===== src/rtl/fetch_pkg.sv =====
// Shared types and constants for the instruction fetch stage.
package fetch_pkg;

    localparam int XLEN = 64;
    localparam int ILEN = 32;

    localparam logic [ILEN-1:0] HALT_INSN_DEFAULT = 32'h0010_0073;

    typedef enum logic [1:0] {
        IDLE,
        FETCH,
        HALT
    } fetch_state_t;

    typedef struct packed {
        logic [XLEN-1:0] pc;
        logic [ILEN-1:0] instr;
    } fetch_entry_t;

endpackage


===== src/rtl/fetch_fifo.sv =====
// Synchronous FIFO for fetched {pc, instr} entries with a single-cycle flush.
module fetch_fifo #(
    parameter int DEPTH = 2,
    parameter int WIDTH = 96,
    localparam int CW = $clog2(DEPTH + 1),
    localparam int PW = (DEPTH > 1) ? $clog2(DEPTH) : 1
) (
    input  logic             clk_i,
    input  logic             rst_i,
    input  logic             flush_i,
    input  logic             push_i,
    input  logic             pop_i,
    input  logic [WIDTH-1:0] wdata_i,
    output logic [WIDTH-1:0] rdata_o,
    output logic [CW-1:0]    count_o,
    output logic             empty_o
);

    localparam logic [PW-1:0] LAST_PTR   = PW'(DEPTH - 1);
    localparam logic [CW-1:0] FULL_COUNT = CW'(DEPTH);

    logic [WIDTH-1:0] mem [DEPTH];
    logic [PW-1:0]    wr_ptr_q;
    logic [PW-1:0]    rd_ptr_q;
    logic [CW-1:0]    count_q;
    logic             do_push;
    logic             do_pop;

    function automatic logic [PW-1:0] next_ptr(input logic [PW-1:0] p);
        return (p == LAST_PTR) ? '0 : p + PW'(1);
    endfunction

    assign empty_o = (count_q == '0);
    assign count_o = count_q;
    assign do_push = push_i && (count_q != FULL_COUNT);
    assign do_pop  = pop_i && !empty_o;
    // Head reads as zero when empty so the outputs are clean after reset/flush.
    assign rdata_o = empty_o ? '0 : mem[rd_ptr_q];

    always_ff @(posedge clk_i) begin
        if (rst_i || flush_i) begin
            wr_ptr_q <= '0;
            rd_ptr_q <= '0;
            count_q  <= '0;
        end else begin
            if (do_push) wr_ptr_q <= next_ptr(wr_ptr_q);
            if (do_pop)  rd_ptr_q <= next_ptr(rd_ptr_q);
            if (do_push && !do_pop)
                count_q <= count_q + CW'(1);
            else if (!do_push && do_pop)
                count_q <= count_q - CW'(1);
        end
    end

    always_ff @(posedge clk_i) begin
        if (do_push && !flush_i && !rst_i)
            mem[wr_ptr_q] <= wdata_i;
    end

endmodule


===== src/rtl/if_fetch_unit.sv =====
// Instruction fetch stage: drives the ROM address and buffers {pc, instr} for decode.
// Defining FETCH_PERF_CNT_EN adds push and full-stall performance counters.
module if_fetch_unit
    import fetch_pkg::*;
#(
    parameter logic [XLEN-1:0] RESET_PC   = '0,
    parameter int              FIFO_DEPTH = 2,
    parameter logic [ILEN-1:0] HALT_INSN  = HALT_INSN_DEFAULT
) (
    input  logic            clk_i,
    input  logic            rst_i,
    input  logic            start_i,
    output logic [XLEN-1:0] rom_addr_o,
    input  logic [ILEN-1:0] rom_data_i,
    output logic            finish_o,
    input  logic            redirect_i,
    input  logic [XLEN-1:0] redirect_pc_i,
    output logic            out_valid_o,
    input  logic            out_ready_i,
    output logic [XLEN-1:0] out_pc_o,
    output logic [ILEN-1:0] out_instr_o,
    output logic            misalign_o
`ifdef FETCH_PERF_CNT_EN
    ,
    output logic [63:0]     perf_fetched_o,
    output logic [63:0]     perf_stall_o
`endif
);

    localparam int CW = $clog2(FIFO_DEPTH + 1);

    fetch_state_t    state_q;
    logic [XLEN-1:0] pc_q;
    logic            redirect_take;
    logic            push;
    logic            pop;
    logic            fifo_empty;
    logic [CW-1:0]   fifo_count;
    fetch_entry_t    wr_entry;
    fetch_entry_t    rd_entry;

    assign redirect_take = redirect_i && (state_q != HALT);
    // Fullness uses the registered count, so a same-cycle pop never frees a slot.
    assign push        = (state_q == FETCH) && (fifo_count < CW'(FIFO_DEPTH)) && !redirect_i;
    assign pop         = out_valid_o && out_ready_i;
    assign wr_entry    = '{pc: pc_q, instr: rom_data_i};
    assign rom_addr_o  = pc_q;
    assign out_valid_o = !fifo_empty;
    assign out_pc_o    = rd_entry.pc;
    assign out_instr_o = rd_entry.instr;

    fetch_fifo #(
        .DEPTH (FIFO_DEPTH),
        .WIDTH ($bits(fetch_entry_t))
    ) u_fifo (
        .clk_i   (clk_i),
        .rst_i   (rst_i),
        .flush_i (redirect_take),
        .push_i  (push),
        .pop_i   (pop),
        .wdata_i (wr_entry),
        .rdata_o (rd_entry),
        .count_o (fifo_count),
        .empty_o (fifo_empty)
    );

    always_ff @(posedge clk_i) begin
        if (rst_i) begin
            state_q    <= IDLE;
            pc_q       <= RESET_PC;
            finish_o   <= 1'b0;
            misalign_o <= 1'b0;
        end else begin
            if (redirect_take) begin
                pc_q <= {redirect_pc_i[XLEN-1:2], 2'b00};
                if (redirect_pc_i[1:0] != 2'b00) misalign_o <= 1'b1;
            end
            case (state_q)
                IDLE: begin
                    if (start_i) state_q <= FETCH;
                end
                FETCH: begin
                    if (push) begin
                        pc_q <= pc_q + XLEN'(4);
                        if (rom_data_i == HALT_INSN) begin
                            state_q  <= HALT;
                            finish_o <= 1'b1;
                        end
                    end
                end
                HALT: begin
                    state_q <= HALT;
                end
                default: state_q <= IDLE;
            endcase
        end
    end

`ifdef FETCH_PERF_CNT_EN
    always_ff @(posedge clk_i) begin
        if (rst_i) begin
            perf_fetched_o <= '0;
            perf_stall_o   <= '0;
        end else begin
            if (push) perf_fetched_o <= perf_fetched_o + 64'd1;
            if ((state_q == FETCH) && (fifo_count == CW'(FIFO_DEPTH)))
                perf_stall_o <= perf_stall_o + 64'd1;
        end
    end
`endif

endmodule

===== config.mk =====
export PLATFORM = ihp-sg13g2
export DESIGN_NAME = if_fetch_unit
export DESIGN_NICKNAME = d
export VERILOG_FILES = /design/src/rtl/fetch_pkg.sv /design/src/rtl/fetch_fifo.sv /design/src/rtl/if_fetch_unit.sv
export SDC_FILE = /design/constraint.sdc
export NUM_CORES = 1
export LEC_CHECK = 0
export BUFFER_PORTS_ARGS = -buffer_cell sg13g2_buf_4
export CORE_MARGIN = 25
export CORE_UTILIZATION = 61
export DETAILED_ROUTE_END_ITERATION = 8
export PLACE_DENSITY = 0.88
export SETUP_SLACK_MARGIN = 0.15
export SYNTH_ARGS = -nofsm -noshare
export SYNTH_HDL_FRONTEND = slang
export SYNTH_SLANG_ARGS = --single-unit

===== constraint.sdc =====
create_clock -name clk_i -period 3.3 [get_ports clk_i]
set_clock_uncertainty 0.2 [all_clocks]
set_input_delay 0.33 -clock clk_i [delete_from_list [all_inputs] [get_ports clk_i]]
set_output_delay 0.33 -clock clk_i [all_outputs]
set_load 0.005 [all_outputs]

==> results of run 1 <==
==> power by group through the flow <==
stage / registers (mW) / logic (mW) / clock network [mW]
finish: 4.98 / 0.650 / 2.99
global route: 5.01 / 0.709 / 3.11
CTS: 4.98 / 0.623 / 2.98
detailed placement: 5.01 / 0.605 / 0
global placement: 5.00 / 0.582 / 0
floorplan: 4.93 / 0.397 / 0
==> metal layers <==
layer | part of all wire (%) | global-route usage, %
Metal2 | 53 | 31.5
Metal3 | 43 | 19.0
Metal4 | 4.6 | 0.348
Metal5 | 0.10 | 0
==> sequential cells by signal, indices dropped and copies added, names as in the netlist, named ones only <==
signal           cells
finish_o             1
rom_addr_o          64
u_fifo.count_o       2
misalign_o           1
u_fifo.wr_ptr_q      1
u_fifo.mem         192
u_fifo.rd_ptr_q      1
state_q              2
==> tightest hold or removal path: stages <==
cell	delay (ns)
buf_4	0.06
nand2_1	0.04
a221oi_1	0.06
==> worst paths after layout <==
check                                                  from                           to  slack [ns]
worst max-delay path                                  rst_i  u_fifo.mem[0][10]$_DFFE_PP_        0.76
worst max register to register    rom_addr_o[30]$_SDFF_PP0_    rom_addr_o[46]$_SDFF_PP0_        0.95
worst min register to register  u_fifo.mem[1][44]$_DFFE_PP_  u_fifo.mem[1][44]$_DFFE_PP_        0.08
worst min-delay path                      redirect_pc_i[49]    rom_addr_o[49]$_SDFF_PP0_        0.02
==> through the flow <==
stage | util (%) | cell area (um2) | setup WS [ns] | instances | hold slack [ns]
3_5_place_dp | 76.5 | 29900 | 0.895 | 1863 | 0.0766
4_1_cts | 82.2 | 32200 | 0.819 | 1924 | 0.000528
5_1_grt | 82.8 | 32400 | 0.663 | 1938 | -0.00383
3_3_place_gp | 76.5 | 29900 | 0.922 | 1863 | 0.0731
6_report | 82.8 | 32400 | 0.757 | 1938 | 0.0236
2_1_floorplan | - | 26300 | 1.58 | 1601 | 0.0627
==> cell families (layout without fill, tap and decap cells) <==
family | count (synthesis) | after routing | share of synthesized area, %
other | 1 | 265 | 0.0298
and+or+nand+nor | 472 | 472 | 17.1
buffers and inverters | 158 | 495 | 5.30
AOI/OAI and AO/OA | 241 | 241 | 9.63
DFF | 265 | 265 | 53.2
xor gates and xnor gates | 13 | 13 | 0.774
muxes | 187 | 187 | 13.9
==> final cells by class <==
| cell class | instances | area (um2) |
|---|---|---|
| Clock buffer | 50 | 2070 |
| Clock inverter | 1 | 5.44 |
| Fill cell | 1362 | 6750 |
| Inverter | 25 | 136 |
| Multi-Input combinational cell | 913 | 10100 |
| Sequential cell | 265 | 13000 |
| Tie cell | 265 | 1920 |
| Timing Repair Buffer | 419 | 5180 |
==> layout by cell type, fill, tap and decap left out, drive strengths merged <==
master	Yosys	layout
inv	25	26
xor2	2	2
and2	19	19
or3	1	1
o21ai	54	54
a221oi	21	21
a21oi	144	144
or2	5	5
nor4	27	27
and4	12	12
nand2b	105	105
nand4	21	21
or4	4	4
nand3	18	18
dfrbpq	265	265
buf	133	445
nor2	45	45
nand3b	4	4
nor3	35	35
xnor2	11	11
a22oi	17	17
a21o	5	5
and3	9	9
dlygate4sd3	0	24
nor2b	5	5
tiehi	1	265
mux2	187	187
nand2	162	162
==> flow_metrics.tcl, run 1 <==
set metrics [dict create \
    die_height_um 250 \
    ys_warn_count 1 \
    ios 264 \
    drv_slew 0 \
    synth.area.top_cells "dfrbpq_1 53%, mux2_1 14%, a21oi_1 5.4%" \
    syn_to_final_growth_pct 32.9 \
    cts_resized 0 \
    cp_max_fo 8 \
    grt_max_degree 9 \
    grt_util_all_layers_pct 12.4 \
    final-hold-violation-count 0 \
    remaining_drc_errors 0 \
    rsz0062_at_grt "no" \
    grt_pass1_vias 11900 \
    ir_drop_mv 4.51 \
    hold_buffers 10 \
    r2r_cells 6 \
    fin_setup_tns_ns 0 \
    synth.ff_latch_count 265 \
    endpoint_kind "register" \
    die-width_um 250 \
    finalCriticalPeriod_ns 2.54 \
    nWellTaps 0 \
    total_power_mw 8.62 \
    avgSynthCellArea_um2 18.2 \
    yosys.area.top_type "dfrbpq_1" \
    worstHoldPathType "input pin to register" \
    clock_path_buffers 3 \
    timing.final.crit_share_pct 77.1 \
    clock_latency_ns 0.31 \
    slowest_stage "nor2_1" \
    required_ns 3.27 \
    dr.pass1.iters 4 \
    nets 2033 \
    gp_congestion 0.567 \
    drv_fanout 0 \
    crit_type "input pin to register" \
    p_int_mw 7.17 \
    cp-start-kind "input pin" \
    core_um2 39200 \
    synth_area_um2 24400 \
    num_rows 52 \
    antenna_found_initial 0 \
    cts_sinks 265 \
    ant_nets 0 \
    layout-drive-gt1-share_pct 16.7 \
    wl_per_cell_um 31.1 \
    setup_violations 0 \
    wl_metal3_mm 25.8 \
    dieArea_um2 62500 \
    grt_pass1_wl_mm 89.0 \
    initial_utilization_pct 62.3 \
    dp_hpwl_mm 46.0 \
    p_seq_share_pct 57.8 \
    wl_metal2_mm 31.7 \
    clkPwrFrac_pct 34.7 \
    ys.flop_type "dfrbpq_1" \
    drt-initial-drc-count 940 \
    critPathMaxStageDelay_ns 0.45 \
    via_per_inst 6.05 \
    yosysMostFrequentCell "dfrbpq_1" \
    synthCells 1337 \
    hold_depth 3 \
    switching_share_pct 16.9 \
    numCtsBuffers 43 \
    wl_metal4_mm 2.77 \
    clk_pin_slew_worst_paths_ns 0.03 \
    ctsHtreeMaxLevel 3 \
    critPathArrivalTime_ns 2.52 \
    grt_overflow 0 \
    power_switching_mw 1.46 \
    crit_buf_inv 5 \
    outcome "completed" \
    synth.distinct_cells 32 \
    cts_root_buffer "buf_8" \
    path_cells "dlygate4sd3_1, buf_4, inv_1, nand2_1, nor2_1, buf_2, buf_1, mux2_1" \
    cts_setup_buffers 0 \
    insertedDiodeCount 0 \
    worst_slew_pin_slew_ns 0.601 \
    p_per_area_nw_per_um2 266 \
    synth_common_cells "265 x dfrbpq_1, 187 x mux2_1, 161 x nand2_1, 144 x a21oi_1, 105 x nand2b_1" \
    cp_top_family "buffers and inverters" \
    fmax_mhz 393 \
    port_buffers 263 \
    cp.depth 8 \
    pwr-share-comb_pct 7.5 \
    p_leak_nw 702 \
    slew_headroom_pct 76.0 \
    ys_seq_area_share_pct 53.2 \
    synth_top_area_share_pct 53.2 \
    wl_mm 60.3 \
    cts_tree "done" \
    vias 11700 \
    max-cap-violations 0 \
]
(Power assumes the default switching activity.)
==> run 2, diff against run 1 <==
--- a/config.mk
+++ b/config.mk
@@ -7,9 +7,9 @@
 export LEC_CHECK = 0
 export BUFFER_PORTS_ARGS = -buffer_cell sg13g2_buf_4
 export CORE_MARGIN = 25
-export CORE_UTILIZATION = 61
+export CORE_UTILIZATION = 56
 export DETAILED_ROUTE_END_ITERATION = 8
-export PLACE_DENSITY = 0.88
+export PLACE_DENSITY = 0.82
 export SETUP_SLACK_MARGIN = 0.15
 export SYNTH_ARGS = -nofsm -noshare
 export SYNTH_HDL_FRONTEND = slang
==> constraint.sdc (replaced) <==
create_clock -name clk_i -period 2.61 [get_ports clk_i]
set_clock_uncertainty 0.2 [all_clocks]
set_input_delay 0.261 -clock clk_i [delete_from_list [all_inputs] [get_ports clk_i]]
set_output_delay 0.261 -clock clk_i [all_outputs]
set_load 0.005 [all_outputs]
==> flow_metrics.tcl, run 2 (synthesis gave the netlist of run 1 again) <==
set metrics [dict create \
    endpoint_kind "register" \
    wl_mm 60.8 \
    worstHoldStart "redirect_pc_i[59]" \
    nWellTaps 0 \
    fmax_mhz 441 \
    syn_to_final_growth_pct 37.2 \
    r2r_cells 7 \
    worstHoldPathType "input pin to register" \
    remaining_drc_errors 0 \
    r2r-end "rom_addr_o[35]$_SDFF_PP0_" \
    slew_headroom_pct 82.9 \
    finalCriticalPeriod_ns 2.27 \
    drv_slew 0 \
    clk_pin_slew_worst_paths_ns 0.03 \
    dr.pass1.iters 5 \
    layout_commonest_cell "buf_4" \
    grt_util_all_layers_pct 11.7 \
    drt-initial-drc-count 813 \
    rsz0062_at_grt "no" \
    die-width_um 259 \
    critPathArrivalTime_ns 2.24 \
    ios 264 \
    top_register "u_fifo.mem" \
    fin_setup_tns_ns 0 \
    cts_setup_buffers 0 \
    p_leak_nw 855 \
    setup_violations 0 \
    clock_path_buffers 3 \
    core_um2 42400 \
    crit_type "register to register" \
    insertedDiodeCount 0 \
    ctsHtreeMaxLevel 3 \
    reg2reg_from "rom_addr_o[25]$_SDFF_PP0_" \
    cts_tree "done" \
    wl_per_cell_um 30.4 \
    required_ns 2.58 \
    gp_congestion 0.555 \
    grt_pass1_wl_mm 89.0 \
    grt_max_degree 9 \
    timing.final.crit_share_pct 86.8 \
    placedCellCount 1865 \
    worst_slack_ns 0.345 \
    port_buffers 263 \
    cp-start-kind "register" \
    initial_utilization_pct 57.5 \
    num_rows 54 \
    numCtsBuffers 43 \
    final_cell_mix "266 x buf_4, 265 x dfrbpq_1, 265 x tiehi" \
    nets 2095 \
    clock_latency_ns 0.31 \
    worst_slew_pin_slew_ns 0.428 \
    cts_root_buffer "buf_8" \
    cts_sinks 265 \
    rrSetupSlack_ns 0.34 \
    grt_overflow 0 \
    final_cells 2000 \
    max-cap-violations 0 \
    drv_fanout 0 \
    cp_max_fo 8 \
    min_to "rom_addr_o[59]$_SDFF_PP0_" \
    dp_hpwl_mm 45.8 \
    ir_drop_mv 5.55 \
    final-hold-violation-count 0 \
    largest_reg_flops 192 \
    die_height_um 259 \
    antenna_found_initial 0 \
    vias 11800 \
    outcome "completed" \
    ant_nets 0 \
    hold_depth 4 \
    dieArea_um2 66900 \
    place_ws_ns 0.328 \
    layout-drive-gt1-share_pct 16.6 \
    via_per_inst 5.89 \
    p_per_area_nw_per_um2 327 \
    grt_pass1_vias 11700 \
]
## run 2: cell types whose count changed in the layout (fill, tap and decap cells not counted), sizes merged
cell	previous run	this run
buf	445	447
dlygate4sd3	24	84
## run 2: worst max-delay path by stage
stage / end / startpoint / slack (ns)
global placement: rom_addr_o[46]$_SDFF_PP0_ / rom_addr_o[11]$_SDFF_PP0_ / 0.42
finish: rom_addr_o[35]$_SDFF_PP0_ / rom_addr_o[25]$_SDFF_PP0_ / 0.34
CTS: rom_addr_o[46]$_SDFF_PP0_ / rom_addr_o[12]$_SDFF_PP0_ / 0.32
floorplan: rom_addr_o[63]$_SDFF_PP0_ / rom_addr_o[5]$_SDFF_PP0_ / 0.89
detailed placement: rom_addr_o[46]$_SDFF_PP0_ / rom_addr_o[11]$_SDFF_PP0_ / 0.33
global route: rom_addr_o[48]$_SDFF_PP0_ / rom_addr_o[30]$_SDFF_PP0_ / 0.21
## run 2: cell type report
| cell class | count | area [um2] |
|---|---|---|
| Sequential cell | 265 | 13000 |
| Multi-Input combinational cell | 913 | 10100 |
| Fill cell | 1581 | 8950 |
| Timing Repair Buffer | 481 | 6230 |
| Clock buffer | 50 | 2070 |
| Tie cell | 265 | 1920 |
| Inverter | 25 | 136 |
| Clock inverter | 1 | 5.44 |
## run 2: metrics by stage
stage               power, mW  hold WS (ns)  cell area [um2]  util, %
detailed placement       7.10        0.0778            30000     70.7
global placement         7.05        0.0727            30000     70.7
floorplan                6.74        0.0627            26300        -
global route             11.2       0.00217            33500     78.9
CTS                      10.9      0.000216            33500     78.9
finish                   10.9        0.0258            33500     78.9
## run 2: worst max-delay path, stage by stage, from the launching register on
cell	delay, ns
dfrbpq_1	0.28
and4_1	0.25
nand4_1	0.39
buf_1	0.22
nor3_1	0.33
nand3_1	0.20
mux2_1	0.17
a21oi_1	0.08
## run 2: timing repair
action / CTS / global route
endpoints found under the hold margin: 115 / 0
endpoints found under the setup margin: 0 / 2
resized for setup: 0 / 1
hold buffers: 84 / 0
## run 2: power breakdown
group	switching (mW)	internal [mW]	total, mW
Combinational	0.373	0.509	0.883
Sequential	0.204	6.08	6.28
Clock	1.25	2.53	3.78
Total	1.83	9.11	10.9
## run 2: per-layer routing
layer,GRT usage [%],wire (um),part of all wire [%],vias up
Metal1,-,-,-,5907
Metal2,30.2,32300,53,5419
Metal3,17.6,25500,42,453
Metal4,0.359,2930,4.8,6
Metal5,0,33,0.054,-
==> run 3, diff against run 2 <==
--- a/config.mk
+++ b/config.mk
@@ -10,7 +10,7 @@
 export CORE_UTILIZATION = 56
 export DETAILED_ROUTE_END_ITERATION = 8
 export PLACE_DENSITY = 0.82
-export SETUP_SLACK_MARGIN = 0.15
+export SETUP_SLACK_MARGIN = 0.1
 export SYNTH_ARGS = -nofsm -noshare
 export SYNTH_HDL_FRONTEND = slang
 export SYNTH_SLANG_ARGS = --single-unit
==> constraint.sdc (replaced) <==
create_clock -name clk_i -period 2.6 [get_ports clk_i]
set_clock_uncertainty 0.2 [all_clocks]
set_input_delay 0 -clock clk_i [delete_from_list [all_inputs] [get_ports clk_i]]
set_output_delay 0 -clock clk_i [all_outputs]
set_load 0.005 [all_outputs]
==> flow_metrics.tcl, run 3 (synthesis gave the netlist of run 1 again) <==
set metrics [dict create \
    outcome "completed" \
    cp_top_family "buffers and inverters" \
    drv_fanout 0 \
    fillers 1540 \
    core_um2 42400 \
    gp_congestion 0.546 \
    setup_violations 0 \
    ios 264 \
    die_height_um 259 \
    final-hold-violation-count 0 \
    endpoint_kind "register" \
    nWellTaps 0 \
    drv_slew 0 \
    finalCriticalPeriod_ns 2.42 \
    clk_pin_slew_worst_paths_ns 0.03 \
    layout_commonest_cell "buf_4" \
    p_per_area_nw_per_um2 323 \
    grt_max_degree 9 \
    crit_buf_inv 5 \
    initial_utilization_pct 57.5 \
    cp_max_fo 7 \
    nets 2140 \
    antenna_found_initial 0 \
    rsz0062_at_grt "yes" \
    syn_to_final_growth_pct 39.8 \
    p_leak_nw 830 \
    cp-start-kind "register" \
    port_buffers 263 \
    vias 12200 \
    slew_headroom_pct 82.7 \
    numCtsBuffers 43 \
    ir_drop_mv 4.46 \
    remaining_drc_errors 0 \
    placedCellCount 1865 \
    ant_nets 0 \
    die-width_um 259 \
    layout-drive-gt1-share_pct 16.6 \
    via_per_inst 5.95 \
    wl_mm 62.8 \
    fmax_mhz 414 \
    final_cells 2045 \
    required_ns 2.60 \
    crit_type "register to register" \
    grt_pass1_vias 12200 \
    clock_path_buffers 3 \
    path_cells "nand2b_1, buf_2, and2_1, buf_1, buf_1, nor2_1, a22oi_1, dlygate4sd3_1, or2_1, o21ai_1, dlygate4sd3_1" \
    fin_setup_tns_ns 0 \
    worstHoldPathType "input pin to register" \
    place_area_um2 30000 \
    final_cell_area_um2 34100 \
    cts_root_buffer "buf_8" \
    cts_tree "done" \
    final_cell_mix "267 x buf_4, 265 x dfrbpq_1, 265 x tiehi" \
    dr.pass1.iters 5 \
    grt_overflow 0 \
    drt-initial-drc-count 847 \
    max-cap-violations 0 \
    cts_sinks 265 \
    largest_reg_flops 192 \
    critPathArrivalTime_ns 2.41 \
    worst_slew_pin_slew_ns 0.434 \
    grt_util_all_layers_pct 12.1 \
    slowest_stage "dlygate4sd3_1" \
    grt_pass1_wl_mm 93.0 \
    dp_hpwl_mm 46.0 \
    top_register "u_fifo.mem" \
    num_rows 54 \
    dieArea_um2 66900 \
    ctsHtreeMaxLevel 3 \
    insertedDiodeCount 0 \
    clock_latency_ns 0.31 \
    timing.final.crit_share_pct 93.0 \
    wl_per_cell_um 30.7 \
    critPathMaxStageDelay_ns 0.40 \
]
[run 3: changes by cell type in the layout (fill, tap and decap cells not counted), sizes merged]
cell,delta
buf,+13
dlygate4sd3,+32
[run 3: worst register-to-register path: cells and delay by family, from the launching register on]
kind,cells,stage delay (ns)
compound gates,2,0.12
buf+inv,5,1.30
flops,1,0.23
simple gates,4,0.46
[run 3: stage by stage]
stage	setup slack [ns]	power (mW)	hold slack, ns	utilization [%]
global placement	0.424	7.09	-0.0234	70.7
detailed placement	0.363	7.13	-0.0247	70.7
finish	0.182	11.0	0.0522	80.4
CTS	0.122	11.0	0.0200	80.1
floorplan	0.879	6.76	-0.0942	-
global route	0.0862	11.3	0.0292	80.4
[run 3: final timing paths]
path | startpoint | to | slack, ns | cells past startpoint
worst max-delay path | state_q[1]$_SDFFE_PP0P_ | rom_addr_o[38]$_SDFF_PP0_ | 0.18 | 11
worst min-delay path | rst_i | rom_addr_o[6]$_SDFF_PP0_ | 0.05 | 3
worst max register to register | state_q[1]$_SDFFE_PP0P_ | rom_addr_o[38]$_SDFF_PP0_ | 0.18 | 11
worst min register to register | u_fifo.mem[1][43]$_DFFE_PP_ | u_fifo.mem[1][43]$_DFFE_PP_ | 0.08 | 2
[run 3: metal layers]
layer | wire [um] | part of all wire, % | global-route usage, %
Metal5 | 4 | 0.0064 | 0
Metal4 | 3110 | 5.0 | 0.608
Metal3 | 26300 | 42 | 17.9
Metal2 | 33400 | 53 | 31.6
[run 3: final cells by class]
| cell class | instances | area, um2 | share of cell area, % |
|---|---|---|---|
| clock buffers | 50 | 2070 | 6.08 |
| clock inverters | 1 | 5.44 | 0.0160 |
| inverters | 25 | 136 | 0.399 |
| multi-input cells | 913 | 10100 | 29.7 |
| flip-flops and latches | 265 | 13000 | 38.1 |
| tie cells | 265 | 1920 | 5.64 |
| repair buffers | 526 | 6870 | 20.1 |
[run 3: what timing repair did]
action / in CTS / in global routing
endpoints found under the hold margin: 137 / 0
resized for setup: 0 / 2
setup endpoints to repair: 0 / 7
hold buffers: 116 / 0
setup buffers: 0 / 13
[run 3: where the power goes]
group / switching (mW) / total [mW] / internal, mW
Combinational: 0.383 / 0.923 / 0.540
Sequential: 0.213 / 6.32 / 6.10
Clock: 1.26 / 3.79 / 2.54
Total: 1.85 / 11.0 / 9.18
